The PDK used here is ASAP7 with modified .lib files: the timing, capacitance and power values were changed, while the .lef, .gds and wire RC files are unchanged. All results below are for the modified .lib, and differ from what the original PDK gives.

**src/rtl/present80_pkg.sv**
```systemverilog
// Shared constants, S-boxes and state type for the PRESENT-80 decryption key schedule.
// Includes rotation helpers used by the combinational key-update step.
package present80_pkg;

    localparam int KEY_W  = 80;
    localparam int RK_W   = 64;
    localparam int ROUNDS = 31;
    localparam int CTR_W  = 6;
    localparam int RND_W  = 5;

    localparam logic [CTR_W-1:0] CTR_FIRST    = CTR_W'(1);
    localparam logic [CTR_W-1:0] CTR_FWD_LAST = CTR_W'(ROUNDS);
    localparam logic [CTR_W-1:0] CTR_TOP      = CTR_W'(ROUNDS + 1);

    localparam logic [3:0] SBOX [16] = '{
        4'hC, 4'h5, 4'h6, 4'hB, 4'h9, 4'h0, 4'hA, 4'hD,
        4'h3, 4'hE, 4'hF, 4'h8, 4'h4, 4'h7, 4'h1, 4'h2
    };

    localparam logic [3:0] INV_SBOX [16] = '{
        4'h5, 4'hE, 4'hF, 4'h8, 4'hC, 4'h1, 4'h2, 4'hD,
        4'hB, 4'h4, 4'h6, 4'h3, 4'h0, 4'h7, 4'h9, 4'hA
    };

    typedef enum logic [1:0] {
        ST_IDLE = 2'd0,
        ST_FWD  = 2'd1,
        ST_EMIT = 2'd2,
        ST_FIN  = 2'd3
    } ks_state_e;

    function automatic logic [KEY_W-1:0] rotl61(input logic [KEY_W-1:0] k);
        return {k[18:0], k[79:19]};
    endfunction

    function automatic logic [KEY_W-1:0] rotr61(input logic [KEY_W-1:0] k);
        return {k[60:0], k[79:61]};
    endfunction

endpackage

```
**src/rtl/present80_dec_key_sched_if.sv**
```systemverilog
// Handshake/data bundle between the key scheduler and its controller/consumer.
// master drives start/key_in/rk_ready; slave (the scheduler) drives the rest.
interface present80_dec_key_sched_if;
    import present80_pkg::*;

    logic              start;
    logic [KEY_W-1:0]  key_in;
    logic              busy;
    logic              rk_valid;
    logic              rk_ready;
    logic [RK_W-1:0]   rk_out;
    logic [CTR_W-1:0]  rk_idx;
    logic              done;

    modport master (
        output start, key_in, rk_ready,
        input  busy, rk_valid, rk_out, rk_idx, done
    );

    modport slave (
        input  start, key_in, rk_ready,
        output busy, rk_valid, rk_out, rk_idx, done
    );

endinterface

```
**src/rtl/present80_ks_step.sv**
```systemverilog
// One PRESENT-80 key-register update, forward (i_inv=0) or its exact inverse (i_inv=1).
// Purely combinational; the inverse undoes the forward update with the same round number.
module present80_ks_step
    import present80_pkg::*;
(
    input  logic [KEY_W-1:0] i_key,
    input  logic [RND_W-1:0] i_round,
    input  logic             i_inv,
    output logic [KEY_W-1:0] o_key
);

    logic [KEY_W-1:0] w_fwd;
    logic [KEY_W-1:0] w_inv_pre;

    always_comb begin
        w_fwd          = rotl61(i_key);
        w_fwd[79:76]   = SBOX[w_fwd[79:76]];
        w_fwd[19:15]   = w_fwd[19:15] ^ i_round;

        // Inverse order: undo counter XOR, then S-box, then the rotation.
        w_inv_pre        = i_key;
        w_inv_pre[19:15] = w_inv_pre[19:15] ^ i_round;
        w_inv_pre[79:76] = INV_SBOX[w_inv_pre[79:76]];

        o_key = i_inv ? rotr61(w_inv_pre) : w_fwd;
    end

endmodule

```
**src/rtl/present80_dec_key_sched.sv**
```systemverilog
// PRESENT-80 decryption key schedule: walks forward to K32, then emits K32..K1 on valid/ready.
// Optional macro PRESENT_KS_CACHE_EN caches the last master/final key pair to skip the forward walk.
//
// state | meaning
// IDLE  | waiting for start
// FWD   | forward updates i=1..31, one per cycle
// EMIT  | presenting K[ctr]; inverse update on each handshake
// FIN   | last key taken; done pulses on the following cycle
module present80_dec_key_sched
    import present80_pkg::*;
(
    input  logic                      i_clk,
    input  logic                      i_reset_n,
    present80_dec_key_sched_if.slave  io_ks
);

    ks_state_e         r_state;
    ks_state_e         w_state_nxt;
    logic [KEY_W-1:0]  r_key;
    logic [KEY_W-1:0]  w_key_nxt;
    logic [KEY_W-1:0]  w_step_key;
    logic [CTR_W-1:0]  r_ctr;
    logic [CTR_W-1:0]  w_ctr_nxt;
    logic [RND_W-1:0]  w_step_round;
    logic              w_step_inv;
    logic              r_done;

`ifdef PRESENT_KS_CACHE_EN
    logic [KEY_W-1:0]  r_mkey;
    logic [KEY_W-1:0]  r_cache_mkey;
    logic [KEY_W-1:0]  r_cache_fkey;
    logic              r_cache_vld;
    logic              w_cache_hit;
    logic              w_cache_load;

    assign w_cache_hit = r_cache_vld && (io_ks.key_in == r_cache_mkey);
`endif

    present80_ks_step u_step (
        .i_key   (r_key),
        .i_round (w_step_round),
        .i_inv   (w_step_inv),
        .o_key   (w_step_key)
    );

    always_comb begin
        w_state_nxt  = r_state;
        w_key_nxt    = r_key;
        w_ctr_nxt    = r_ctr;
        w_step_round = r_ctr[RND_W-1:0];
        w_step_inv   = 1'b0;
`ifdef PRESENT_KS_CACHE_EN
        w_cache_load = 1'b0;
`endif
        unique case (r_state)
            ST_IDLE: begin
                if (io_ks.start) begin
`ifdef PRESENT_KS_CACHE_EN
                    if (w_cache_hit) begin
                        w_key_nxt   = r_cache_fkey;
                        w_ctr_nxt   = CTR_TOP;
                        w_state_nxt = ST_EMIT;
                    end else
`endif
                    begin
                        w_key_nxt   = io_ks.key_in;
                        w_ctr_nxt   = CTR_FIRST;
                        w_state_nxt = ST_FWD;
                    end
                end
            end
            ST_FWD: begin
                w_key_nxt = w_step_key;
                w_ctr_nxt = r_ctr + CTR_W'(1);
                if (r_ctr == CTR_FWD_LAST) begin
                    w_state_nxt = ST_EMIT;
`ifdef PRESENT_KS_CACHE_EN
                    w_cache_load = 1'b1;
`endif
                end
            end
            ST_EMIT: begin
                // ctr=32 gives round 31 through the 5-bit wrap, which is what K32->K31 needs.
                w_step_round = r_ctr[RND_W-1:0] - RND_W'(1);
                w_step_inv   = 1'b1;
                if (io_ks.rk_ready) begin
                    if (r_ctr > CTR_FIRST) begin
                        w_key_nxt = w_step_key;
                        w_ctr_nxt = r_ctr - CTR_W'(1);
                    end else begin
                        w_state_nxt = ST_FIN;
                    end
                end
            end
            ST_FIN: begin
                w_state_nxt = ST_IDLE;
            end
            default: begin
                w_state_nxt = ST_IDLE;
            end
        endcase
    end

    always_ff @(posedge i_clk or negedge i_reset_n) begin
        if (!i_reset_n) begin
            r_state <= ST_IDLE;
            r_key   <= '0;
            r_ctr   <= '0;
            r_done  <= 1'b0;
        end else begin
            r_state <= w_state_nxt;
            r_key   <= w_key_nxt;
            r_ctr   <= w_ctr_nxt;
            r_done  <= (r_state == ST_FIN);
        end
    end

`ifdef PRESENT_KS_CACHE_EN
    always_ff @(posedge i_clk or negedge i_reset_n) begin
        if (!i_reset_n) begin
            r_mkey       <= '0;
            r_cache_mkey <= '0;
            r_cache_fkey <= '0;
            r_cache_vld  <= 1'b0;
        end else begin
            if ((r_state == ST_IDLE) && io_ks.start && !w_cache_hit) begin
                r_mkey <= io_ks.key_in;
            end
            if (w_cache_load) begin
                r_cache_mkey <= r_mkey;
                r_cache_fkey <= w_step_key;
                r_cache_vld  <= 1'b1;
            end
        end
    end
`endif

    assign io_ks.busy     = (r_state != ST_IDLE);
    assign io_ks.rk_valid = (r_state == ST_EMIT);
    assign io_ks.rk_out   = r_key[KEY_W-1:KEY_W-RK_W];
    assign io_ks.rk_idx   = r_ctr;
    assign io_ks.done     = r_done;

endmodule

```
**src/flat_wrapper.sv**
```systemverilog
// flat-port wrapper written by rule: the top's interface ports become plain ports
module present80_dec_key_sched_flat import present80_pkg::*;
  (i_clk, i_reset_n, io_ks_start, io_ks_key_in, io_ks_rk_ready, io_ks_busy, io_ks_rk_valid, io_ks_rk_out, io_ks_rk_idx, io_ks_done);
  present80_dec_key_sched_if io_ks_i ();
  input  logic i_clk;
  input  logic i_reset_n;
  input wire logic [$bits(io_ks_i.start)-1:0] io_ks_start;
  input wire logic [$bits(io_ks_i.key_in)-1:0] io_ks_key_in;
  input wire logic [$bits(io_ks_i.rk_ready)-1:0] io_ks_rk_ready;
  output wire logic [$bits(io_ks_i.busy)-1:0] io_ks_busy;
  output wire logic [$bits(io_ks_i.rk_valid)-1:0] io_ks_rk_valid;
  output wire logic [$bits(io_ks_i.rk_out)-1:0] io_ks_rk_out;
  output wire logic [$bits(io_ks_i.rk_idx)-1:0] io_ks_rk_idx;
  output wire logic [$bits(io_ks_i.done)-1:0] io_ks_done;
  assign io_ks_i.start = io_ks_start;
  assign io_ks_i.key_in = io_ks_key_in;
  assign io_ks_i.rk_ready = io_ks_rk_ready;
  assign io_ks_busy = io_ks_i.busy;
  assign io_ks_rk_valid = io_ks_i.rk_valid;
  assign io_ks_rk_out = io_ks_i.rk_out;
  assign io_ks_rk_idx = io_ks_i.rk_idx;
  assign io_ks_done = io_ks_i.done;
  present80_dec_key_sched u_core (.i_clk(i_clk), .i_reset_n(i_reset_n), .io_ks(io_ks_i));
endmodule
```
**config.mk**
```make
export PLATFORM = asap7
export DESIGN_NAME = present80_dec_key_sched_flat
export DESIGN_NICKNAME = d
export VERILOG_FILES = /design/src/rtl/present80_pkg.sv /design/src/rtl/present80_dec_key_sched_if.sv /design/src/rtl/present80_ks_step.sv /design/src/rtl/present80_dec_key_sched.sv /design/src/flat_wrapper.sv
export SDC_FILE = /design/constraint.sdc
export NUM_CORES = 1
export LEC_CHECK = 0
export ABC_AREA = 1
export BC_NLDM_LIB_FILES = /design/modified/asap7sc7p5t_AO_RVT_FF_nldm_211120.lib /design/modified/asap7sc7p5t_INVBUF_RVT_FF_nldm_220122.lib /design/modified/asap7sc7p5t_OA_RVT_FF_nldm_211120.lib /design/modified/asap7sc7p5t_SIMPLE_RVT_FF_nldm_211120.lib /design/modified/asap7sc7p5t_SEQ_RVT_FF_nldm_220123.lib
export BUFFER_PORTS_ARGS = -buffer_cell BUFx2_ASAP7_75t_R
export CAP_MARGIN = 20
export CORE_ASPECT_RATIO = 1.2
export CORE_MARGIN = 3
export CORE_UTILIZATION = 35
export CORNER = BC
export CTS_CLUSTER_SIZE = 14
export DETAILED_ROUTE_END_ITERATION = 10
export GPL_TIMING_DRIVEN = 1
export SYNTH_ARGS = -nofsm -noshare
export SYNTH_HDL_FRONTEND = slang
export SYNTH_SLANG_ARGS = --single-unit
export TNS_END_PERCENT = 50
```
**constraint.sdc**
```tcl
# times in ps, capacitances in fF
create_clock -name i_clk -period 150 [get_ports i_clk]
set_input_delay 7.5 -clock i_clk [delete_from_list [all_inputs] [get_ports i_clk]]
set_output_delay 7.5 -clock i_clk [all_outputs]
set_load 2 [all_outputs]
```
**asap7_excerpts/config.mk**
```make
# Excerpt of asap7/config.mk
# The design's config.mk overrides what is set with ?=.
export DONT_USE_CELLS          = *x1p*_ASAP7* *xp*_ASAP7*
export DONT_USE_CELLS          += SDF* ICG*
export IO_PLACER_H             ?= M4
export IO_PLACER_V             ?= M5
export PLACE_DENSITY ?= 0.60
export MIN_ROUTING_LAYER       ?= M2
export MIN_CLK_ROUTING_LAYER   ?= M4
export MAX_ROUTING_LAYER       ?= M7
```
**asap7_excerpts/tech.lef**
```lef
# Excerpt of asap7/lef/asap7_tech_1x_201209.lef
LAYER M1
  TYPE ROUTING ;
  DIRECTION VERTICAL ;
  PITCH 0.036 ;
  WIDTH 0.018 ;
END M1
LAYER M2
  TYPE ROUTING ;
  DIRECTION HORIZONTAL ;
  WIDTH 0.018 ;
  PITCH 0.045 0.036 ;
END M2
LAYER M3
  TYPE ROUTING ;
  DIRECTION VERTICAL ;
  PITCH 0.036 ;
  WIDTH 0.018 ;
END M3
LAYER M4
  TYPE ROUTING ;
  DIRECTION HORIZONTAL ;
  PITCH 0.048 ;
  WIDTH 0.024 ;
END M4
LAYER M5
  TYPE ROUTING ;
  DIRECTION VERTICAL ;
  PITCH 0.048 ;
  WIDTH 0.024 ;
END M5
LAYER M6
  TYPE ROUTING ;
  DIRECTION HORIZONTAL ;
  PITCH 0.064 ;
  WIDTH 0.032 ;
END M6
LAYER M7
  TYPE ROUTING ;
  DIRECTION VERTICAL ;
  PITCH 0.064 ;
  WIDTH 0.032 ;
  TYPE ROUTING ;
  DIRECTION VERTICAL ;
END M7
# Excerpt of asap7/lef/asap7sc7p5t_28_R_1x_220121a.lef
SITE asap7sc7p5t
  CLASS CORE ;
  SIZE 0.054 BY 0.270 ;
END asap7sc7p5t
```
**asap7_excerpts/setRC.tcl**
```tcl
# Excerpt of asap7/setRC.tcl
# Resistance in kohm and capacitance in fF, per um of wire. Final timing uses extracted values instead.
set_layer_rc -layer M2 -resistance 4.62311E-02 -capacitance 1.84542E-01
set_layer_rc -layer M3 -resistance 3.63251E-02 -capacitance 1.53955E-01
set_layer_rc -layer M4 -resistance 2.03083E-02 -capacitance 1.89434E-01
set_layer_rc -layer M5 -resistance 1.93005E-02 -capacitance 1.71593E-01
set_layer_rc -layer M6 -resistance 1.18619E-02 -capacitance 1.76146E-01
set_layer_rc -layer M7 -resistance 1.25311E-02 -capacitance 1.47030E-01
set_wire_rc -signal -resistance 3.23151E-02 -capacitance 1.73323E-01
set_wire_rc -clock -resistance 5.13971E-02 -capacitance 1.44549E-01
```
**asap7_excerpts/modified/cells.lib**
```liberty
/* Modified .lib (not the original ASAP7 values) */
/* An excerpt, not the whole library; the values are the modified ones that the flow read. Cells:
   for some kinds of gate, the type with the most instances after synthesis of run 1. It also covers
   part of the worst setup path after synthesis of run 1. Delay tables are given for some arcs of
   that path, cut to the rows and columns near its slews and loads. Further tables are examples,
   with their first few index points only. All files have the units and conditions of the first.
   Everything else is left out. */
/* /design/modified/asap7sc7p5t_AO_RVT_FF_nldm_211120.lib (modified) */
library (asap7sc7p5t_AO_RVT_FF_nldm_211120) {
  delay_model : table_lookup;
  capacitive_load_unit (1,ff);
  leakage_power_unit : "1pW";
  time_unit : "1ps";
  voltage_unit : "1V";
  nom_voltage : 0.77;
  lu_table_template (delay_template_7x7_x1) {
    variable_1 : input_net_transition;
    variable_2 : total_output_net_capacitance;
  }
  power_lut_template (power_template_7x7_x1) {
    variable_1 : input_transition_time;
    variable_2 : total_output_net_capacitance;
  }
  cell (AOI21x1_ASAP7_75t_R) {
    area : 0.11664;
    leakage_power () {
      value : 57.3627;
    }
    pin (Y) {
      direction : output;
      function : "(!A1 * !B) + (!A2 * !B)";
      timing () {
        related_pin : "A2";
        timing_sense : negative_unate;
        timing_type : combinational;
        cell_rise (delay_template_7x7_x1) {
          index_1 ("10, 20");
          index_2 ("0.36, 0.72, 1.44");
          values ( \
            "5.66885, 6.40609, 7.78384", \
            "6.8583, 7.72668, 9.31852" \
          );
        }
      }
      internal_power () {
        related_pin : "B";
        when : "(!A1 * !A2)";
        rise_power (power_template_7x7_x1) {
          index_1 ("5, 10");
          index_2 ("0.36, 0.72");
          values ( \
            "0.298816, 0.303215", \
            "0.293787, 0.296228" \
          );
        }
      }
    }
    pin (A1) {
      direction : input;
      capacitance : 1.11581;
      rise_capacitance : 1.10095;
      fall_capacitance : 1.11581;
    }
    pin (A2) {
      direction : input;
      capacitance : 0.980793;
      rise_capacitance : 0.979956;
      fall_capacitance : 0.980793;
    }
    pin (B) {
      direction : input;
      capacitance : 1.11746;
      rise_capacitance : 1.11746;
      fall_capacitance : 1.11522;
    }
  }
}
/* /design/modified/asap7sc7p5t_INVBUF_RVT_FF_nldm_220122.lib (modified) */
library (asap7sc7p5t_INVBUF_RVT_FF_nldm_211120) {
  lu_table_template (delay_template_7x7_x1) {
    variable_1 : input_net_transition;
    variable_2 : total_output_net_capacitance;
  }
  power_lut_template (power_template_7x7_x1) {
    variable_1 : input_transition_time;
    variable_2 : total_output_net_capacitance;
  }
  cell (BUFx2_ASAP7_75t_R) {
    area : 0.0729;
    leakage_power () {
      value : 40.0102;
    }
    pin (Y) {
      direction : output;
      function : "A";
      internal_power () {
        related_pin : "A";
        rise_power (power_template_7x7_x1) {
          index_1 ("5, 10, 20");
          index_2 ("1.44, 2.88");
          values ( \
            "0.187005, 0.195539", \
            "0.181407, 0.188838", \
            "0.176655, 0.181846" \
          );
        }
      }
    }
    pin (A) {
      direction : input;
      capacitance : 0.530879;
      rise_capacitance : 0.530879;
      fall_capacitance : 0.53057;
    }
  }
  cell (BUFx6f_ASAP7_75t_R) {
    area : 0.1458;
    pin (Y) {
      direction : output;
      function : "A";
      timing () {
        related_pin : "A";
        timing_sense : positive_unate;
        timing_type : combinational;
        cell_fall (delay_template_7x7_x1) {
          index_1 ("20, 40");
          index_2 ("5.76, 11.52");
          values ( \
            "15.0103, 17.2599", \
            "18.7497, 21.1036" \
          );
        }
      }
    }
    pin (A) {
      direction : input;
      capacitance : 1.22651;
      rise_capacitance : 1.22651;
      fall_capacitance : 1.22325;
    }
  }
  cell (INVx1_ASAP7_75t_R) {
    area : 0.04374;
    leakage_power () {
      value : 15.9819;
    }
    pin (Y) {
      direction : output;
      function : "!A";
    }
    pin (A) {
      direction : input;
      capacitance : 0.560647;
      rise_capacitance : 0.560616;
      fall_capacitance : 0.560647;
    }
  }
  cell (INVx4_ASAP7_75t_R) {
    area : 0.08748;
    pin (Y) {
      direction : output;
      function : "!A";
      timing () {
        related_pin : "A";
        timing_sense : negative_unate;
        timing_type : combinational;
        cell_rise (delay_template_7x7_x1) {
          index_1 ("5, 10");
          index_2 ("2.88, 5.76, 11.52");
          values ( \
            "4.56978, 6.37543, 9.95983", \
            "5.8632, 7.96907, 11.5759" \
          );
        }
      }
    }
    pin (A) {
      direction : input;
      capacitance : 2.12651;
      rise_capacitance : 2.12651;
      fall_capacitance : 2.12348;
    }
  }
}
/* /design/modified/asap7sc7p5t_OA_RVT_FF_nldm_211120.lib (modified) */
library (asap7sc7p5t_OA_RVT_FF_nldm_211120) {
  lu_table_template (delay_template_7x7_x1) {
    variable_1 : input_net_transition;
    variable_2 : total_output_net_capacitance;
  }
  cell (OAI21x1_ASAP7_75t_R) {
    area : 0.11664;
    leakage_power () {
      value : 61.355;
    }
    pin (Y) {
      direction : output;
      function : "(!A1 * !A2) + (!B)";
      timing () {
        related_pin : "A1";
        timing_sense : negative_unate;
        timing_type : combinational;
        cell_rise (delay_template_7x7_x1) {
          index_1 ("5, 10");
          index_2 ("0.72, 1.44, 2.88");
          values ( \
            "7.39538, 9.25384, 12.8496", \
            "8.85563, 10.6849, 14.2917" \
          );
        }
      }
    }
    pin (A1) {
      direction : input;
      capacitance : 1.21443;
      rise_capacitance : 1.21443;
      fall_capacitance : 1.20042;
    }
    pin (A2) {
      direction : input;
      capacitance : 1.05734;
      rise_capacitance : 1.05606;
      fall_capacitance : 1.05734;
    }
    pin (B) {
      direction : input;
      capacitance : 1.35131;
      rise_capacitance : 1.3507;
      fall_capacitance : 1.35131;
    }
  }
}
/* /design/modified/asap7sc7p5t_SIMPLE_RVT_FF_nldm_211120.lib (modified) */
library (asap7sc7p5t_SIMPLE_RVT_FF_nldm_250407) {
  lu_table_template (delay_template_7x7) {
    variable_1 : input_net_transition;
    variable_2 : total_output_net_capacitance;
  }
  cell (AND3x1_ASAP7_75t_R) {
    area : 0.08748;
    cell_leakage_power : 45.1376;
    leakage_power () {
      value : 45.1376;
    }
    pin (Y) {
      direction : output;
      function : "(A * B * C)";
      timing () {
        related_pin : "A";
        timing_sense : positive_unate;
        timing_type : combinational;
        cell_rise (delay_template_7x7) {
          index_1 ("5, 10");
          index_2 ("0.72, 1.44");
          values ( \
            "13.9499, 16.2171", \
            "15.062, 17.3167" \
          );
        }
      }
    }
    pin (A) {
      direction : input;
      capacitance : 0.607589;
      rise_capacitance : 0.606752;
      fall_capacitance : 0.607589;
    }
    pin (B) {
      direction : input;
      capacitance : 0.569576;
      rise_capacitance : 0.569576;
      fall_capacitance : 0.559187;
    }
    pin (C) {
      direction : input;
      capacitance : 0.600238;
      rise_capacitance : 0.600238;
      fall_capacitance : 0.589135;
    }
  }
  cell (NAND2x1_ASAP7_75t_R) {
    area : 0.08748;
    cell_leakage_power : 45.2741;
    leakage_power () {
      value : 45.2741;
    }
    pin (Y) {
      direction : output;
      function : "(!A) + (!B)";
      timing () {
        related_pin : "A";
        timing_sense : negative_unate;
        timing_type : combinational;
        cell_rise (delay_template_7x7) {
          index_1 ("5, 10");
          index_2 ("0.72, 1.44, 2.88");
          values ( \
            "8.76308, 11.0256, 15.4237", \
            "10.6152, 12.8913, 17.3193" \
          );
        }
      }
    }
    pin (A) {
      direction : input;
      capacitance : 1.10056;
      rise_capacitance : 1.10056;
      fall_capacitance : 1.06622;
    }
    pin (B) {
      direction : input;
      capacitance : 1.10216;
      rise_capacitance : 1.10052;
      fall_capacitance : 1.10216;
    }
  }
  cell (NOR2x1_ASAP7_75t_R) {
    area : 0.08748;
    cell_leakage_power : 38.0745;
    leakage_power () {
      value : 38.0745;
    }
    pin (Y) {
      direction : output;
      function : "(!A * !B)";
    }
    pin (A) {
      direction : input;
      capacitance : 1.32912;
      rise_capacitance : 1.28436;
      fall_capacitance : 1.32912;
    }
    pin (B) {
      direction : input;
      capacitance : 1.34711;
      rise_capacitance : 1.34711;
      fall_capacitance : 1.34472;
    }
  }
  cell (NOR2x2_ASAP7_75t_R) {
    area : 0.1458;
    pin (Y) {
      direction : output;
      function : "(!A * !B)";
      timing () {
        related_pin : "B";
        timing_sense : negative_unate;
        timing_type : combinational;
        cell_fall (delay_template_7x7) {
          index_1 ("10, 20");
          index_2 ("5.76, 11.52, 23.04");
          values ( \
            "12.2033, 18.7632, 31.7015", \
            "15.1169, 21.7718, 34.7543" \
          );
        }
      }
    }
    pin (A) {
      direction : input;
      capacitance : 2.57214;
      rise_capacitance : 2.48731;
      fall_capacitance : 2.57214;
    }
    pin (B) {
      direction : input;
      capacitance : 2.71643;
      rise_capacitance : 2.71643;
      fall_capacitance : 2.71128;
    }
  }
  cell (OR2x2_ASAP7_75t_R) {
    area : 0.08748;
    cell_leakage_power : 49.1275;
    leakage_power () {
      value : 49.1275;
    }
    pin (Y) {
      direction : output;
      function : "(A) + (B)";
      timing () {
        related_pin : "A";
        timing_sense : positive_unate;
        timing_type : combinational;
        cell_rise (delay_template_7x7) {
          index_1 ("5, 10");
          index_2 ("1.44, 2.88, 5.76");
          values ( \
            "9.99859, 11.6473, 14.5538", \
            "11.0911, 12.7355, 15.6474" \
          );
        }
      }
    }
    pin (A) {
      direction : input;
      capacitance : 0.67746;
      rise_capacitance : 0.662583;
      fall_capacitance : 0.67746;
    }
    pin (B) {
      direction : input;
      capacitance : 0.67501;
      rise_capacitance : 0.67501;
      fall_capacitance : 0.674336;
    }
  }
  cell (TIEHIx1_ASAP7_75t_R) {
    area : 0.04374;
    cell_leakage_power : 0.345938;
    leakage_power () {
      value : 0.345938;
    }
    pin (H) {
      direction : output;
      function : "1";
    }
  }
  cell (XOR2x2_ASAP7_75t_R) {
    area : 0.16038;
    cell_leakage_power : 78.86;
    leakage_power () {
      value : 78.86;
    }
    pin (Y) {
      direction : output;
      function : "(A * !B) + (!A * B)";
      timing () {
        related_pin : "A";
        timing_sense : non_unate;
        timing_type : combinational;
        cell_rise (delay_template_7x7) {
          index_1 ("5, 10, 20");
          index_2 ("1.44, 2.88, 5.76");
          values ( \
            "28.6345, 31.8392, 37.2945", \
            "30.4534, 33.6632, 39.1175", \
            "33.6167, 36.8292, 42.2869" \
          );
        }
      }
    }
    pin (A) {
      direction : input;
      capacitance : 0.896243;
      rise_capacitance : 0.826847;
      fall_capacitance : 0.896243;
    }
    pin (B) {
      direction : input;
      capacitance : 0.973566;
      rise_capacitance : 0.973566;
      fall_capacitance : 0.96768;
    }
  }
}
/* /design/modified/asap7sc7p5t_SEQ_RVT_FF_nldm_220123.lib (modified) */
library (asap7sc7p5t_SEQ_RVT_FF_nldm_220123) {
  lu_table_template (delay_template_7x7) {
    variable_1 : input_net_transition;
    variable_2 : total_output_net_capacitance;
  }
  power_lut_template (passive_power_template_7x1) {
    variable_1 : input_transition_time;
  }
  cell (DFFASRHQNx1_ASAP7_75t_R) {
    area : 0.37908;
    leakage_power () {
      value : 129.656;
    }
    pin (QN) {
      direction : output;
      function : "IQN";
      timing () {
        related_pin : "CLK";
        timing_sense : non_unate;
        timing_type : rising_edge;
        cell_fall (delay_template_7x7) {
          index_1 ("5, 10, 20");
          index_2 ("0.72, 1.44");
          values ( \
            "42.7312, 47.3156", \
            "44.5239, 49.1141", \
            "47.8025, 52.3855" \
          );
        }
      }
    }
    pin (CLK) {
      direction : input;
      capacitance : 0.39749;
      rise_capacitance : 0.39749;
      fall_capacitance : 0.397337;
      internal_power () {
        when : "(!D * !RESETN * !SETN * !QN)";
        rise_power (passive_power_template_7x1) {
          index_1 ("5, 10, 20");
          values ( \
            "0.204045, 0.201093, 0.198233" \
          );
        }
      }
    }
    pin (D) {
      direction : input;
      capacitance : 0.492509;
      rise_capacitance : 0.492509;
      fall_capacitance : 0.490204;
    }
    pin (RESETN) {
      direction : input;
      capacitance : 0.634298;
      rise_capacitance : 0.634298;
      fall_capacitance : 0.632239;
    }
    pin (SETN) {
      direction : input;
      capacitance : 0.919923;
      rise_capacitance : 0.918067;
      fall_capacitance : 0.919923;
    }
    ff (IQN,IQNN) {
      clear : "!SETN";
      clocked_on : "CLK";
      next_state : "!D";
      preset : "!RESETN";
    }
  }
}
```
(results with the modified .lib)
# Word-level counts from Yosys, hierarchy flattened
# Memories as Yosys holds them, arrays and structs flattened.
# Cells that the tools add are included.
totals:
  regBits: 89
  latchBits: 0
  mem_bits_rw: 0
  mem_bits_ro: 128
  in_bits: 84
  output_inout_bits: 73
  elab_cells: 50
  memories: 2
memory_table:
  columns: ["name", "depth", "word_bits", "rd", "rd_ports_with_merged_regs", "write_ports", "line_no", "rtl"]
  rows:
  - ["(name not given)", 16, 4, 1, 0, 0, "present80_ks_step.sv:23", "w_inv_pre[79:76] = INV_SBOX[w_inv_pre[79:76]];"]
  - ["(name not given)", 16, 4, 1, 0, 0, "present80_ks_step.sv:17", "w_fwd[79:76] = SBOX[w_fwd[79:76]];"]
classes:
  addsub: 3
  mul: 0
  div_mod_pow: 0
  magnitude_cmp: 3
  n_eq_ne: 9
  shifts: 0
  muxes: 20
  n_bitwise: 4
  n_reduce_logical: 5
op_table:
  columns: ["cell", "n"]
  rows:
  - ["two-way mux 80 bit", 4]
  - ["one-hot mux 80 bit (3 select lines)", 1]
  - ["two-way mux 6 bit", 3]
  - ["one-hot mux 6 bit (3 select lines)", 1]
  - ["two-way mux 4 bit", 4]
  - [">= comparator 5 bit (second input constant)", 2]
  - ["NOT 4 -> 5 bit", 2]
  - ["bitwise XOR 5 bit", 2]
  - ["two-way mux 2 bit", 4]
  - ["one-hot mux 2 bit (4 select lines)", 1]
  - ["AND reduction 4 bit", 2]
  - ["adder 6 x 1 -> 6 bit (second input constant)", 1]
  - ["equality test 6 x 5 -> 1 bit (second input constant)", 1]
  - ["> comparator 6 x 1 -> 1 bit (second input constant)", 1]
  - ["inequality test 2 bit (second input constant)", 3]
  - ["subtractor 6 x 1 -> 6 bit (second input constant)", 1]
  - ["two-way mux 5 bit", 1]
  - ["subtractor 5 x 1 -> 5 bit (second input constant)", 1]
  - ["equality test 2 bit (second input constant)", 2]
  - ["inequality test 2 x 1 -> 1 bit (second input constant)", 2]
  - ["nonzero test 3 bit", 1]
  - ["equality test 2 x 1 -> 1 bit (second input constant)", 1]
  - ["zero test 2 bit", 1]
  - ["nonzero test 2 bit", 1]
  - ["two-way mux 1 bit", 1]

# Depth between registers and ports, before layout
# Gate-level depths: netlist of run 1.
logic_depth:
  word_depth: 8
  depth_mapped: 9
  mapped_depth_nobuf: 8

# Cells and area by module
# From an unflattened synthesis of run 1, not the netlist that was laid out.
unflattened:
  hier_cells: 970
  hier_area_um2: 114.540
by_module_without_submodules:
  columns: ["module", "instances", "cells_per_inst", "area_per_inst_um2", "seq_area_each_um2"]
  rows:
  - ["present80_dec_key_sched", 1, 708, 90.119, 33.738]
  - ["present80_ks_step", 1, 262, 24.422, 0.000]

# Worst setup path before layout of run 1
# Ideal clock, no wire load.
synth_timing:
  path_type: "register to register"
  from: "reg u_core.r_state[1]"
  to: "reg u_core.r_key[34]"
  setup_time_ps: 17.2
  arrival_ps: 151.9
  t_required_ps: 132.8
  path_slack_ps: -19.1
  stages_incl_launch_ff: 9
  path_buffers: 3
  period_less_slack_ps: 169.1
  path_cell_list: "DFFASRHQNx1 > BUFx6f > INVx4 > NOR2x2 > NOR2x2 > BUFx4f > BUFx4f > AOI221x1 > AOI21x1"
synth_via:
  elab_chain_cells: 7
  elab_cells_between_ends: 15
  classes_between: "5 x eq/ne; 6 x mux; 1 x bitwise; 3 x reduce/logical"
synth_rtl:
  columns: ["element", "line_no", "rtl"]
  rows:
  - ["start, declared", "present80_dec_key_sched.sv:17", "ks_state_e r_state;"]
  - ["start signal, assigned", "present80_dec_key_sched.sv:111", "r_state <= w_state_nxt;"]
  - ["equality test 2 bit", "present80_dec_key_sched.sv:55", "unique case (r_state)"]
  - ["two-way mux 5 bit", "present80_dec_key_sched.sv:55", null]
  - ["bitwise XOR 5 bit", "present80_ks_step.sv:22", "w_inv_pre[19:15] = w_inv_pre[19:15] ^ i_round;"]
  - ["two-way mux 80 bit", "present80_ks_step.sv:25", "o_key = i_inv ? rotr61(w_inv_pre) : w_fwd;"]
  - ["two-way mux 80 bit", "present80_dec_key_sched.sv:87", "if (r_ctr > CTR_FIRST) begin"]
  - ["two-way mux 80 bit", "present80_dec_key_sched.sv:86", "if (io_ks.rk_ready) begin"]
  - ["one-hot mux 80 bit (3 select lines)", "present80_dec_key_sched.sv:55", null]
  - ["end signal, assigned", "present80_dec_key_sched.sv:112", "r_key <= w_key_nxt;"]
  - ["end, declared", "present80_dec_key_sched.sv:19", "logic [KEY_W-1:0] r_key;"]
# Parallel ways exist; a longest one is shown, timed or not. The select of a mux whose other input is x is not followed.
# A chain may end at the register's enable or synchronous reset.

# Worst setup path in the final report of run 1
layout_timing:
  from: "reg u_core.r_state[0]"
  to: "reg u_core.r_key[15]"
layout_via:
  elab_chain_cells: 7
  elab_cells_between_ends: 15
  classes_between: "5 x eq/ne; 6 x mux; 1 x bitwise; 3 x reduce/logical"
layout_rtl:
  columns: ["element", "line_no", "rtl"]
  rows:
  - ["equality test 2 bit", "present80_dec_key_sched.sv:55", null]
  - ["two-way mux 5 bit", "present80_dec_key_sched.sv:55", null]
  - ["bitwise XOR 5 bit", "present80_ks_step.sv:18", "w_fwd[19:15] = w_fwd[19:15] ^ i_round;"]
  - ["two-way mux 80 bit", "present80_ks_step.sv:25", null]
  - ["two-way mux 80 bit", "present80_dec_key_sched.sv:87", null]
  - ["two-way mux 80 bit", "present80_dec_key_sched.sv:86", null]
  - ["one-hot mux 80 bit (3 select lines)", "present80_dec_key_sched.sv:55", null]
# Parallel ways exist; a longest one is shown, timed or not. The select of a mux whose other input is x is not followed.

# Cells and area after synthesis of run 1, for the excerpt's cell types
synth_cells_by_type:
  columns: ["cell", "n", "area_um2"]
  rows:
  - ["AOI21x1", 204, 23.795]
  - ["INVx1", 116, 5.074]
  - ["BUFx2", 111, 8.092]
  - ["DFFASRHQNx1", 89, 33.738]
  - ["AND3x1", 73, 6.386]
  - ["NOR2x1", 27, 2.362]
  - ["NAND2x1", 18, 1.575]
  - ["OAI21x1", 11, 1.283]
  - ["BUFx6f", 8, 1.166]
  - ["OR2x2", 7, 0.612]
  - ["XOR2x2", 4, 0.642]
  - ["NOR2x2", 3, 0.437]
  - ["INVx4", 2, 0.175]
  - ["TIEHIx1", 1, 0.044]
  - ["types not in the excerpt (12)", 139, 21.710]
  - ["total", 813, 107.090]

# Slew, load and delay along the worst setup path after synthesis of run 1
# Ideal clock, no wire load.
synth_path_start:
  path_type: "register to register"
  launch_clk_at_ps: 0.0
synth_arcs:
  columns: ["cell", "arc", "edges", "input_slew_ps", "load_cap_fF", "arc_delay_ps", "t_out_ps"]
  rows:
  - ["DFFASRHQNx1", "CLK to QN", "rise to fall", 0.0, 1.22, 44.1, 44.1]
  - ["BUFx6f", "A to Y", "fall to fall", 20.6, 9.48, 16.6, 60.7]
  - ["INVx4", "A to Y", "fall to rise", 9.8, 9.86, 10.5, 71.2]
  - ["NOR2x2", "B to Y", "rise to fall", 15.6, 6.07, 14.2, 85.4]
  - ["NOR2x2", "B to Y", "fall to rise", 19.6, 5.83, 15.8, 101.2]
  - ["BUFx4f", "A to Y", "rise to rise", 22.4, 9.43, 18.1, 119.4]
  - ["BUFx4f", "A to Y", "rise to rise", 14.5, 9.15, 16.4, 135.8]
  - ["AOI221x1", "B2 to Y", "rise to fall", 14.0, 0.98, 9.4, 145.1]
  - ["AOI21x1", "A2 to Y", "fall to rise", 16.5, 0.49, 6.7, 151.9]
synth_path_end:
  arrival_ps: 151.9
  t_required_ps: 132.8
  path_slack_ps: -19.1

(results with the modified .lib)
==> results.ini, run 1 <==
[grt]
grtUsagem2_pct = 15.02
use_m4_pct = 2.512
grt_util_m3_pct = 16.31
grt_first_pass_wirelength_microns = 5277
gr-total-overflow = 0
maximum_number_of_pins_on_one_net_before_global_route_repair = 46
global_route.peak_usage_layer = M3
grt.total_usage_pct = 7.584
grt_pass1_vias = 9186

[floorplanning]
initial_core_util_pct = 35.57
dieArea_sq_um = 552.7
num_rows = 70
fp.coreArea_sq_um = 301.1
die_w_microns = 21.97
chipHeight_microns = 25.16
floorplan.io_pins = 157

[pwr]
seq_power_share_pct = 12.6
power.net_switching_mw = 5.144
power_frac_comb_pct = 82.8
vdd_drop_max_v = 0.01991
pwr_density_cell_mw_per_mm2 = 60950
power_report.internal_total_mw = 4.526
netSwitchingFraction_pct = 53.20
power_share_of_the_clock_group_pct = 4.7
leakagePower_nw = 45.53

[logic_synthesis]
area_fraction_of_the_dominant_cell_type_after_synthesis_pct = 31.50
postSynth.asyncResetShare_pct = 100.0
biggest_area_consumer_among_synthesized_cells = DFFASRHQNx1_ASAP7_75t_R
avgSynthCellArea_sq_um = 0.1317
synth.most_common_cell = AOI21x1_ASAP7_75t_R
synth_cells = 813
synth_seq_cells = 89
synth.top_cells.by_count = AOI21x1_ASAP7_75t_R, INVx1_ASAP7_75t_R, BUFx2_ASAP7_75t_R
seq_total_area_yosys_pct = 31.50
syn-cell-area_sq_um = 107.1
synthesis.yosys.warnings = 1
synth_cell_types = 26
ys.flop_type = DFFASRHQNx1_ASAP7_75t_R
synth_top_cells_by_area = DFFASRHQNx1_ASAP7_75t_R, AOI21x1_ASAP7_75t_R, AOI221x1_ASAP7_75t_R, BUFx2_ASAP7_75t_R, AND3x1_ASAP7_75t_R

[sta]
final_critical_path_setup_slack_ps = -30.75
worst_max_slew_margin_expressed_relative_to_the_limit_pct = 63.61
timing_hold_violations_final = 0
worst_clock_skew_ps = 3.636
max_clock_freq_mhz = 5533
post_route_setup_tns_ps = -2205
grt_setup_unrepaired = true
post-route-min-period_ps = 180.7
slew_violations = 0
period_share_pct = 120.5
report.final.setup_viol = 94
transition_time_of_the_tightest_slew_check_pin_ps = 116.5
hold-worst-slack_ps = 0.8767

[status]
violations = setup timing
outcome = finished with violations

[clock_tree]
clk_transition_reported_paths_ps = 15
tritoncts = done
insertion_delay_to_the_later_sink_of_the_worst_skew_pair_ps = 41
cts_max_path_buffers = 2
cts-root-buf = BUFx4_ASAP7_75t_R
clock-sinks = 89
htree_num_levels = 3
numCtsBuffers = 9

[critical_path]
critical_path_peak_fanout = 6
wp_data_required_ps = 177
path_buf_inv = 5
worst_setup_path_end_kind = flop
max_stage_delay_ps = 60
critPathSlowestCell = DFFASRHQNx1_ASAP7_75t_R
worst_path_arrival_time_ps = 207
ws_path_type = flop to flop
critPathLaunchType = flop
critPathTopFamily = flip-flops
critical_path.cell_chain = INVx2 -> NOR2x2 -> BUFx6f -> NOR2x2 -> BUFx6f -> BUFx12f -> AO21x1 -> OR2x2 -> AOI21x1 -> INVx1

[placed_design]
global_placer_s_final_weighted_congestion = 0.5826
dpl.hpwl_microns = 2621
place.port_buffers = 156

[routing]
drt_pre_antenna_iters = 4
post-route-drc-count = 0
total_detailed_routing_wirelength_microns = 3697
viasPerCell = 6.729
routed-via-count = 10201
detail_route.wl_per_cell_microns = 2.439
detailedRoute.firstIterationViolations = 167
drtAntennaViolNets = 0

[run]
max-cap-violations = 0

[final_layout]
layout-area-overhead-vs-synth_pct = 48.16
finish.net_count = 1456
layout-drive-gt1-share_pct = 48.18
n_antenna_cell = 0

[min_path]
min_path_type = input port to asynchronous set/reset pin

==> metrics by stage <==
| step | instances | cell area (sq um) | util (%) | setup slack (ps) | total power, mW |
|---|---|---|---|---|---|
| after floorplan | 901 | 112.6 | - | -14.22 | 6.792 |
| after global placement | 1172 | 127.8 | 42.45 | -16.53 | 8.064 |
| after detailed placement | 1172 | 127.8 | 42.45 | -19.21 | 8.103 |
| after CTS | 1438 | 149.4 | 49.62 | -21.33 | 8.933 |
| after global routing | 1516 | 158.7 | 52.70 | -32.95 | 10.09 |
| final | 1516 | 158.7 | 52.70 | -30.75 | 9.670 |
==> layout make-up <==
class                      count  area, sq um
multi-input combinational    463        56.99
timing repair buffer         597        52.39
clock inverter                 2       0.1750
sequential                    89        33.74
tie                           89        3.893
fill                        1505        142.4
timing repair inverter         1       0.1166
inverter                     122        5.963
tap                          140        4.082
clock buffer                  13        1.312
==> worst min-delay path, delay by kind of cell <==
| family | cells | cell delay [ps] |
|---|---|---|
| buffers and inverters | 5 | 58 |
==> sequential cells by signal, indices dropped and copies added, names as in the netlist <==
name                 count
u_core.io_ks.done        1
u_core.io_ks.rk_idx      6
u_core.r_key            80
u_core.r_state           2
==> kinds of logic (layout without fill, tap and decap cells) <==
group / count (synthesis) / in the layout / share of synthesized area (%)
compound gates: 315 / 315 / 40.19
buf+inv: 260 / 735 / 15.51
simple gates: 144 / 144 / 12.16
flops: 89 / 89 / 31.50
xor+xnor: 4 / 4 / 0.5990
other cells: 1 / 89 / 0.04084
==> timing repair <==
item / CTS / global route
endpoints found under the setup margin: 101 / 100
gates cloned: 1 / 7
hold buffers: 241 / 45
hold endpoints to repair: 170 / 38
pin swaps: 26 / 17
resized for setup: 54 / 66
setup buffers: 10 / 33
==> power by group through the flow <==
stage / Clock [mW] / Combinational, mW / Sequential (mW)
6_report: 0.452 / 8.00 / 1.21
5_1_grt: 0.479 / 8.38 / 1.24
4_1_cts: 0.458 / 7.26 / 1.21
3_5_place_dp: 0 / 6.88 / 1.23
3_3_place_gp: 0 / 6.84 / 1.22
2_1_floorplan: 0 / 5.60 / 1.19
==> path summary, 6_finish.rpt <==
path | slack [ps] | to | cells past startpoint | start
max in group asynchronous | 107 | u_core.r_key[4] | 6 | i_reset_n
worst max-delay path | -31 | u_core.r_key[15] | 10 | u_core.r_state[0]
min in group i_clk | 1 | u_core.r_key[29] | 6 | io_ks_key_in[29]
worst min register to register | 48 | u_core.r_key[6] | 3 | u_core.r_key[6]
worst max register to register | -31 | u_core.r_key[15] | 10 | u_core.r_state[0]
worst min-delay path | 0.9 | u_core.r_key[53] | 5 | i_reset_n
==> routing by layer <==
| metal | wire length (microns) | part of all wire [%] |
|---|---|---|
| M2 | 1183 | 32 |
| M5 | 180 | 4.9 |
| M6 | 0 | 0 |
| M4 | 405 | 11 |
| M3 | 1927 | 52 |
| M7 | 0 | 0 |
==> layout by cell type, fill, tap and decap left out, types with 5 or more instances in the layout <==
cell,count
AO21x1_ASAP7_75t_R,14
NOR2x1_ASAP7_75t_R,27
AND3x1_ASAP7_75t_R,73
AOI22x1_ASAP7_75t_R,10
BUFx2_ASAP7_75t_R,435
AOI221x1_ASAP7_75t_R,68
TIEHIx1_ASAP7_75t_R,89
AOI211x1_ASAP7_75t_R,8
BUFx4f_ASAP7_75t_R,5
INVx1_ASAP7_75t_R,98
OR2x2_ASAP7_75t_R,7
AOI21x1_ASAP7_75t_R,204
OAI21x1_ASAP7_75t_R,11
BUFx6f_ASAP7_75t_R,63
INVx4_ASAP7_75t_R,5
BUFx3_ASAP7_75t_R,81
AND2x2_ASAP7_75t_R,6
INVx2_ASAP7_75t_R,14
BUFx12f_ASAP7_75t_R,15
DFFASRHQNx1_ASAP7_75t_R,89
BUFx4_ASAP7_75t_R,10
NAND2x1_ASAP7_75t_R,18
(Power assumes the default switching activity.)
==> run 2: changes to the inputs <==
--- a/config.mk
+++ b/config.mk
@@ -18,2 +18,3 @@
 export GPL_TIMING_DRIVEN = 1
+export RECOVER_POWER = 100
 export SYNTH_ARGS = -nofsm -noshare
==> constraint.sdc (replaced) <==
# times in ps, capacitances in fF
create_clock -name i_clk -period 150 [get_ports i_clk]
set_input_delay 30 -clock i_clk [delete_from_list [all_inputs] [get_ports i_clk]]
set_output_delay 30 -clock i_clk [all_outputs]
set_load 2 [all_outputs]
(results with the modified .lib)
==> results.ini, run 2 (synthesis results as in run 1) <==
[status]
outcome = finished with violations
violations = setup timing

[pwr]
power.net_switching_mw = 5.168  ; +0.46%
netSwitchingFraction_pct = 52.36  ; -0.84 points
power_frac_comb_pct = 82.4  ; -0.4 points
vdd_drop_max_v = 0.01985  ; -0.27%
seq_power_share_pct = 12.7  ; about the same
leakagePower_nw = 43.77  ; -3.9%
pwr_density_cell_mw_per_mm2 = 66540  ; +9.2%
power_share_of_the_clock_group_pct = 4.9  ; +0.2 points
power_report.internal_total_mw = 4.702  ; +3.9%
total_power_mw = 9.870  ; +2.1%

[final_layout]
multi_input_comb_area_sq_um = 57.05  ; +0.10%
n_antenna_cell = 0  ; unchanged
layout-drive-gt1-share_pct = 44.39  ; -3.8 points
finish.net_count = 1265  ; -13%
largest_register_ff_count = 80  ; unchanged
filler_cell_count = 1596  ; +6.0%
layout-area-overhead-vs-synth_pct = 38.52
regArea_sq_um = 33.74  ; unchanged
largest-register = u_core.r_key
layout_common_cells = AOI21x1_ASAP7_75t_R, BUFx2_ASAP7_75t_R, BUFx3_ASAP7_75t_R
most_frequent_standard_cell_in_the_layout_excluding_fill_and_tap_cells = AOI21x1_ASAP7_75t_R
layout.cells.non_filler = 1325  ; -13%

[grt]
grt.total_usage_pct = 7.435  ; -0.15 points
maximum_number_of_pins_on_one_net_before_global_route_repair = 35  ; -24%
grt_pass1_vias = 8511  ; -7.3%
grt_first_pass_wirelength_microns = 5127  ; -2.8%
gr-total-overflow = 0  ; unchanged

[floorplanning]
chipHeight_microns = 25.16  ; unchanged
dieArea_sq_um = 552.7  ; unchanged
initial_core_util_pct = 35.57  ; unchanged
die_w_microns = 21.97  ; unchanged
floorplan.io_pins = 157  ; unchanged
num_rows = 70  ; unchanged
fp.coreArea_sq_um = 301.1  ; unchanged

[sta]
post-route-min-period_ps = 187.0  ; +6.251 ps
post_route_setup_tns_ps = -2952  ; -746.2 ps
grt_setup_unrepaired = true
slew_violations = 0  ; unchanged
max_clock_freq_mhz = 5348  ; -3.3%
report.final.setup_viol = 109  ; +16%
worst_max_slew_margin_expressed_relative_to_the_limit_pct = 67.92  ; +4.3 points
final_critical_path_setup_slack_ps = -37.00  ; -6.251 ps
timing_hold_violations_final = 0  ; unchanged
transition_time_of_the_tightest_slew_check_pin_ps = 102.7  ; -13.81 ps
period_share_pct = 124.7  ; +4.2 points
worst_clock_skew_ps = 3.743  ; +0.1070 ps

[clock_tree]
insertion_delay_to_the_later_sink_of_the_worst_skew_pair_ps = 42  ; about the same
cts_max_path_buffers = 2  ; unchanged
cts-root-buf = BUFx4_ASAP7_75t_R
tritoncts = done
clock-sinks = 89  ; unchanged
htree_num_levels = 3  ; unchanged
numCtsBuffers = 9  ; unchanged
clk_transition_reported_paths_ps = 16  ; about the same

[routing]
drt_pre_antenna_iters = 4  ; unchanged
detailedRoute.firstIterationViolations = 134  ; -20%
drtAntennaViolNets = 0  ; unchanged
routed-via-count = 9274  ; -9.1%
post-route-drc-count = 0  ; unchanged
total_detailed_routing_wirelength_microns = 3485  ; -5.7%
detail_route.wl_per_cell_microns = 2.630  ; +7.9%
viasPerCell = 6.999  ; +4.0%

[placed_design]
dpl.hpwl_microns = 2633  ; +0.44%
place.port_buffers = 156  ; unchanged
place.detailed.instances = 1175  ; +0.26%
global_placer_s_final_weighted_congestion = 0.5874  ; +0.82%

[critical_path]
critical_path.cell_chain = BUFx3 -> BUFx6f -> BUFx6f -> AND3x4 -> AOI211x1 -> BUFx6f -> BUFx12f -> AOI21x1 -> AOI21x1
crit_top_cell = BUFx6f_ASAP7_75t_R
critPathTopFamily = buffers and inverters
worst_path_arrival_time_ps = 212  ; +5 ps
worst_setup_path_end_kind = flop
max_stage_delay_ps = 51  ; -8 ps
ws_path_type = flop to flop
critical_path_peak_fanout = 8  ; +2
critPathLaunchType = flop
wp_data_required_ps = 175  ; about the same
path_buf_inv = 5  ; unchanged
critPathSlowestCell = DFFASRHQNx1_ASAP7_75t_R

[min_path]
min_path_type = input port to flop

[run]
max-cap-violations = 0  ; unchanged

run 2: changes by cell type in the layout (fill, tap and decap cells not counted), sizes merged:
cell  change
BUF     -190
INV       -1
run 2: repair_timing:
item                                    in CTS  in global routing
endpoints found under the setup margin     155                160
cloned                                       4                  3
setup buffers                               47                  4
pin swaps                                    2                 44
hold buffers                                75                  6
hold endpoints to repair                    99                 10
gates resized for setup                    178                 92
run 2: cell type report:
| class | instances | area share, % |
|---|---|---|
| tie | 89 | 2.624 |
| multi-input combinational | 463 | 38.46 |
| tap | 140 | 2.752 |
| clock buffer | 13 | 1.022 |
| timing repair buffer | 407 | 27.68 |
| sequential | 89 | 22.74 |
| inverter | 122 | 4.620 |
| clock inverter | 2 | 0.09829 |
run 2: power by group through the flow:
stage	Combinational [mW]	Sequential, mW	Clock [mW]
2_1_floorplan	5.60	1.19	0
3_3_place_gp	6.91	1.22	0
3_5_place_dp	6.93	1.23	0
4_1_cts	7.79	1.25	0.491
5_1_grt	8.51	1.27	0.515
6_report	8.13	1.25	0.485
run 2: metrics by stage:
step	util [%]	hold WS (ps)	setup WS, ps	cell area (sq um)
2_1_floorplan	-	10.22	-14.22	112.6
3_3_place_gp	42.63	36.54	-12.72	128.4
3_5_place_dp	42.63	36.17	-15.27	128.4
4_1_cts	47.93	0.02937	-32.81	144.3
5_1_grt	49.27	0.2665	-39.59	148.3
6_report	49.27	2.968	-37.00	148.3
run 2: final timing paths:
check	from	endpoint	slack, ps	cells after the start
max	u_core.r_state[0]	u_core.r_key[27]	-37	9
min	io_ks_key_in[10]	u_core.r_key[10]	3	4
max reg2reg	u_core.r_state[0]	u_core.r_key[27]	-37	9
min reg2reg	u_core.r_key[3]	u_core.r_key[3]	47	3
max in group asynchronous	i_reset_n	u_core.r_key[3]	75	4
min in group asynchronous	i_reset_n	u_core.r_key[53]	4	3
run 2: layer usage:
metal	GRT usage, %	vias up	wire [microns]
M7	0	-	0
M6	0	0	0
M5	3.337	2	215
M4	2.617	113	345
M3	15.38	540	1760
M2	14.74	5242	1163
M1	-	3377	-
run 2: worst register-to-register path, stage delays in order, from the launching register on:
cell and delay, ps:
DFFASRHQNx1_ASAP7_75t_R 51, BUFx3_ASAP7_75t_R 15, BUFx6f_ASAP7_75t_R 10, BUFx6f_ASAP7_75t_R 11, AND3x4_ASAP7_75t_R 16, AOI211x1_ASAP7_75t_R 14, BUFx6f_ASAP7_75t_R 17, BUFx12f_ASAP7_75t_R 24
AOI21x1_ASAP7_75t_R 7, AOI21x1_ASAP7_75t_R 7
==> run 3: changes to the inputs <==
- CELL_PAD_IN_SITES_DETAIL_PLACEMENT: unset -> 0
- CELL_PAD_IN_SITES_GLOBAL_PLACEMENT: unset -> 2
- CORE_UTILIZATION: 35 -> 33
- PLACE_DENSITY_LB_ADDON: unset -> 0.1
(results with the modified .lib)
==> results.ini, run 3 (synthesis results as in run 1) <==
[run]
max-cap-violations = 0  ; unchanged

[placed_design]
place.detailed.instances = 1186  ; +0.94%
dpl.hpwl_microns = 2820  ; +7.1%
post-place-ws_ps = -14.58  ; +0.6850 ps
placement.cell_area_sq_um = 129.2  ; +0.61%
place.port_buffers = 156  ; unchanged
global_placer_s_final_weighted_congestion = 0.5711  ; -2.8%

[clock_tree]
insertion_delay_to_the_later_sink_of_the_worst_skew_pair_ps = 42  ; about the same
clk_transition_reported_paths_ps = 18  ; +3 ps
clock-sinks = 89  ; unchanged
cts_max_path_buffers = 2  ; unchanged
numCtsBuffers = 9  ; unchanged
htree_num_levels = 3  ; unchanged
cts-root-buf = BUFx4_ASAP7_75t_R
tritoncts = done

[final_layout]
most_frequent_standard_cell_in_the_layout_excluding_fill_and_tap_cells = AOI21x1_ASAP7_75t_R
largest_register_ff_count = 80  ; unchanged
n_antenna_cell = 0  ; unchanged
largest-register = u_core.r_key
final_design_area_no_fill_sq_um = 151.8  ; +2.3%
filler_cell_count = 1719  ; +7.7%
layout-drive-gt1-share_pct = 45.84  ; +1.4 points
postLayoutCoreUtil_pct = 47.56  ; -1.7 points
layout_common_cells = AOI21x1_ASAP7_75t_R, BUFx2_ASAP7_75t_R, BUFx3_ASAP7_75t_R
layout-area-overhead-vs-synth_pct = 41.72
layout.cells.non_filler = 1357  ; +2.4%
finish.net_count = 1292  ; +2.1%

[sta]
timing_hold_violations_final = 0  ; unchanged
transition_time_of_the_tightest_slew_check_pin_ps = 96.37  ; -6.283 ps
report.final.setup_viol = 108  ; -0.92%
post-route-min-period_ps = 187.8  ; +0.7801 ps
slew_violations = 0  ; unchanged
hold-worst-slack_ps = 1.835  ; -1.133 ps
post_route_setup_tns_ps = -2942  ; +9.750 ps
max_clock_freq_mhz = 5325  ; -0.42%
grt_setup_unrepaired = true
final_critical_path_setup_slack_ps = -37.78  ; -0.7801 ps
worst_clock_skew_ps = 3.576  ; -0.1668 ps
period_share_pct = 125.2  ; +0.52 points
worst_max_slew_margin_expressed_relative_to_the_limit_pct = 69.88  ; +2.0 points

[pwr]
pwr_density_cell_mw_per_mm2 = 66490  ; about the same
total_power_mw = 10.09  ; +2.2%
vdd_drop_max_v = 0.01712  ; -14%
leakagePower_nw = 45.57  ; +4.1%

[status]
outcome = finished with violations
violations = setup timing

[floorplanning]
die_w_microns = 22.44  ; +2.2%
fp.coreArea_sq_um = 319.1  ; +6.0%
floorplan.io_pins = 157  ; unchanged
initial_core_util_pct = 33.56  ; -2.0 points
chipHeight_microns = 25.73  ; +2.3%
num_rows = 72  ; +2.9%
dieArea_sq_um = 577.6  ; +4.5%

[critical_path]
crit_top_cell = BUFx6f_ASAP7_75t_R
critical_path.cell_chain = BUFx2 -> BUFx6f -> BUFx6f -> AND3x4 -> AOI211x1 -> BUFx6f -> BUFx12f -> AOI21x1 -> AOI21x1
r2r_setup_slack_ps = -38  ; about the same
ws_path_type = flop to flop
critPathSlowestCell = DFFASRHQNx1_ASAP7_75t_R
wp_data_required_ps = 176  ; about the same
critPathLaunchType = flop
worst_setup_path_end_kind = flop
regToRegEndpoint = u_core.r_key[4]
reg2reg_from = u_core.r_state[0]
critical_path_peak_fanout = 9  ; +1
setup.worst_path.end = u_core.r_key[4]
worst_path_arrival_time_ps = 214  ; +2 ps
reg2reg_depth = 9  ; unchanged
max_stage_delay_ps = 51  ; about the same
crit_start = u_core.r_state[0]

[grt]
gr-total-overflow = 0  ; unchanged
maximum_number_of_pins_on_one_net_before_global_route_repair = 67  ; +91%
grt_pass1_vias = 8825  ; +3.7%
grt.total_usage_pct = 7.616  ; +0.18 points
grt_first_pass_wirelength_microns = 5444  ; +6.2%

[routing]
viasPerCell = 6.959  ; -0.57%
detailedRoute.firstIterationViolations = 163  ; +22%
post-route-drc-count = 0  ; unchanged
total_detailed_routing_wirelength_microns = 3746  ; +7.5%
drt_pre_antenna_iters = 4  ; unchanged
routed-via-count = 9444  ; +1.8%
drtAntennaViolNets = 0  ; unchanged
detail_route.wl_per_cell_microns = 2.761  ; +5.0%

[min_path]
min_path_type = input port to flop

-- run 3: area by class of cell --
type / count / area (sq um) / share of cell area (%)
well taps: 144 / 4.199 / 2.767
clock buffers: 11 / 1.385 / 0.9127
inverters: 122 / 6.896 / 4.544
repair buffers: 434 / 44.08 / 29.04
multi-input cells: 463 / 57.18 / 37.68
flip-flops and latches: 89 / 33.74 / 22.23
clock inverters: 5 / 0.3937 / 0.2594
tie cells: 89 / 3.893 / 2.565
-- run 3: worst max-delay path, delay by kind of cell (launching register included) --
kind / cells / cell delay [ps]
AND/OR/NAND/NOR: 1 / 16
AO/OA/AOI/OAI: 3 / 24
flip-flops: 1 / 51
buffers and inverters: 5 / 70
-- run 3: per-layer routing --
layer	global-route usage (%)	wire length [microns]
M2	14.84	1305
M4	2.643	311
M5	2.756	185
M6	0	0
M7	0.1822	10
M3	16.45	1933
-- run 3: how the worst min path moves through the flow --
stage,from,to,slack (ps),cells after the start
floorplan,i_reset_n,u_core.io_ks.done,10,0
global placement,i_reset_n,u_core.r_key[29],29,1
detailed placement,i_reset_n,u_core.r_key[48],29,1
CTS,io_ks_key_in[57],u_core.r_key[57],0.03,4
global route,io_ks_key_in[4],u_core.r_key[4],-0.5,4
finish,io_ks_key_in[76],u_core.r_key[76],2,5
-- run 3: power breakdown --
group	internal (mW)	switching [mW]
clock	0.199	0.314
sequential	1.04	0.207
combinational	3.58	4.75
total	4.82	5.27
-- run 3: timing repair --
action | CTS | global route
pin swaps | 38 | 11
endpoints found under the setup margin | 159 | 160
hold buffers | 75 | 14
cloned | 5 | 3
resized for setup | 206 | 91
endpoints found under the hold margin | 83 | 14
setup buffers | 54 | 8
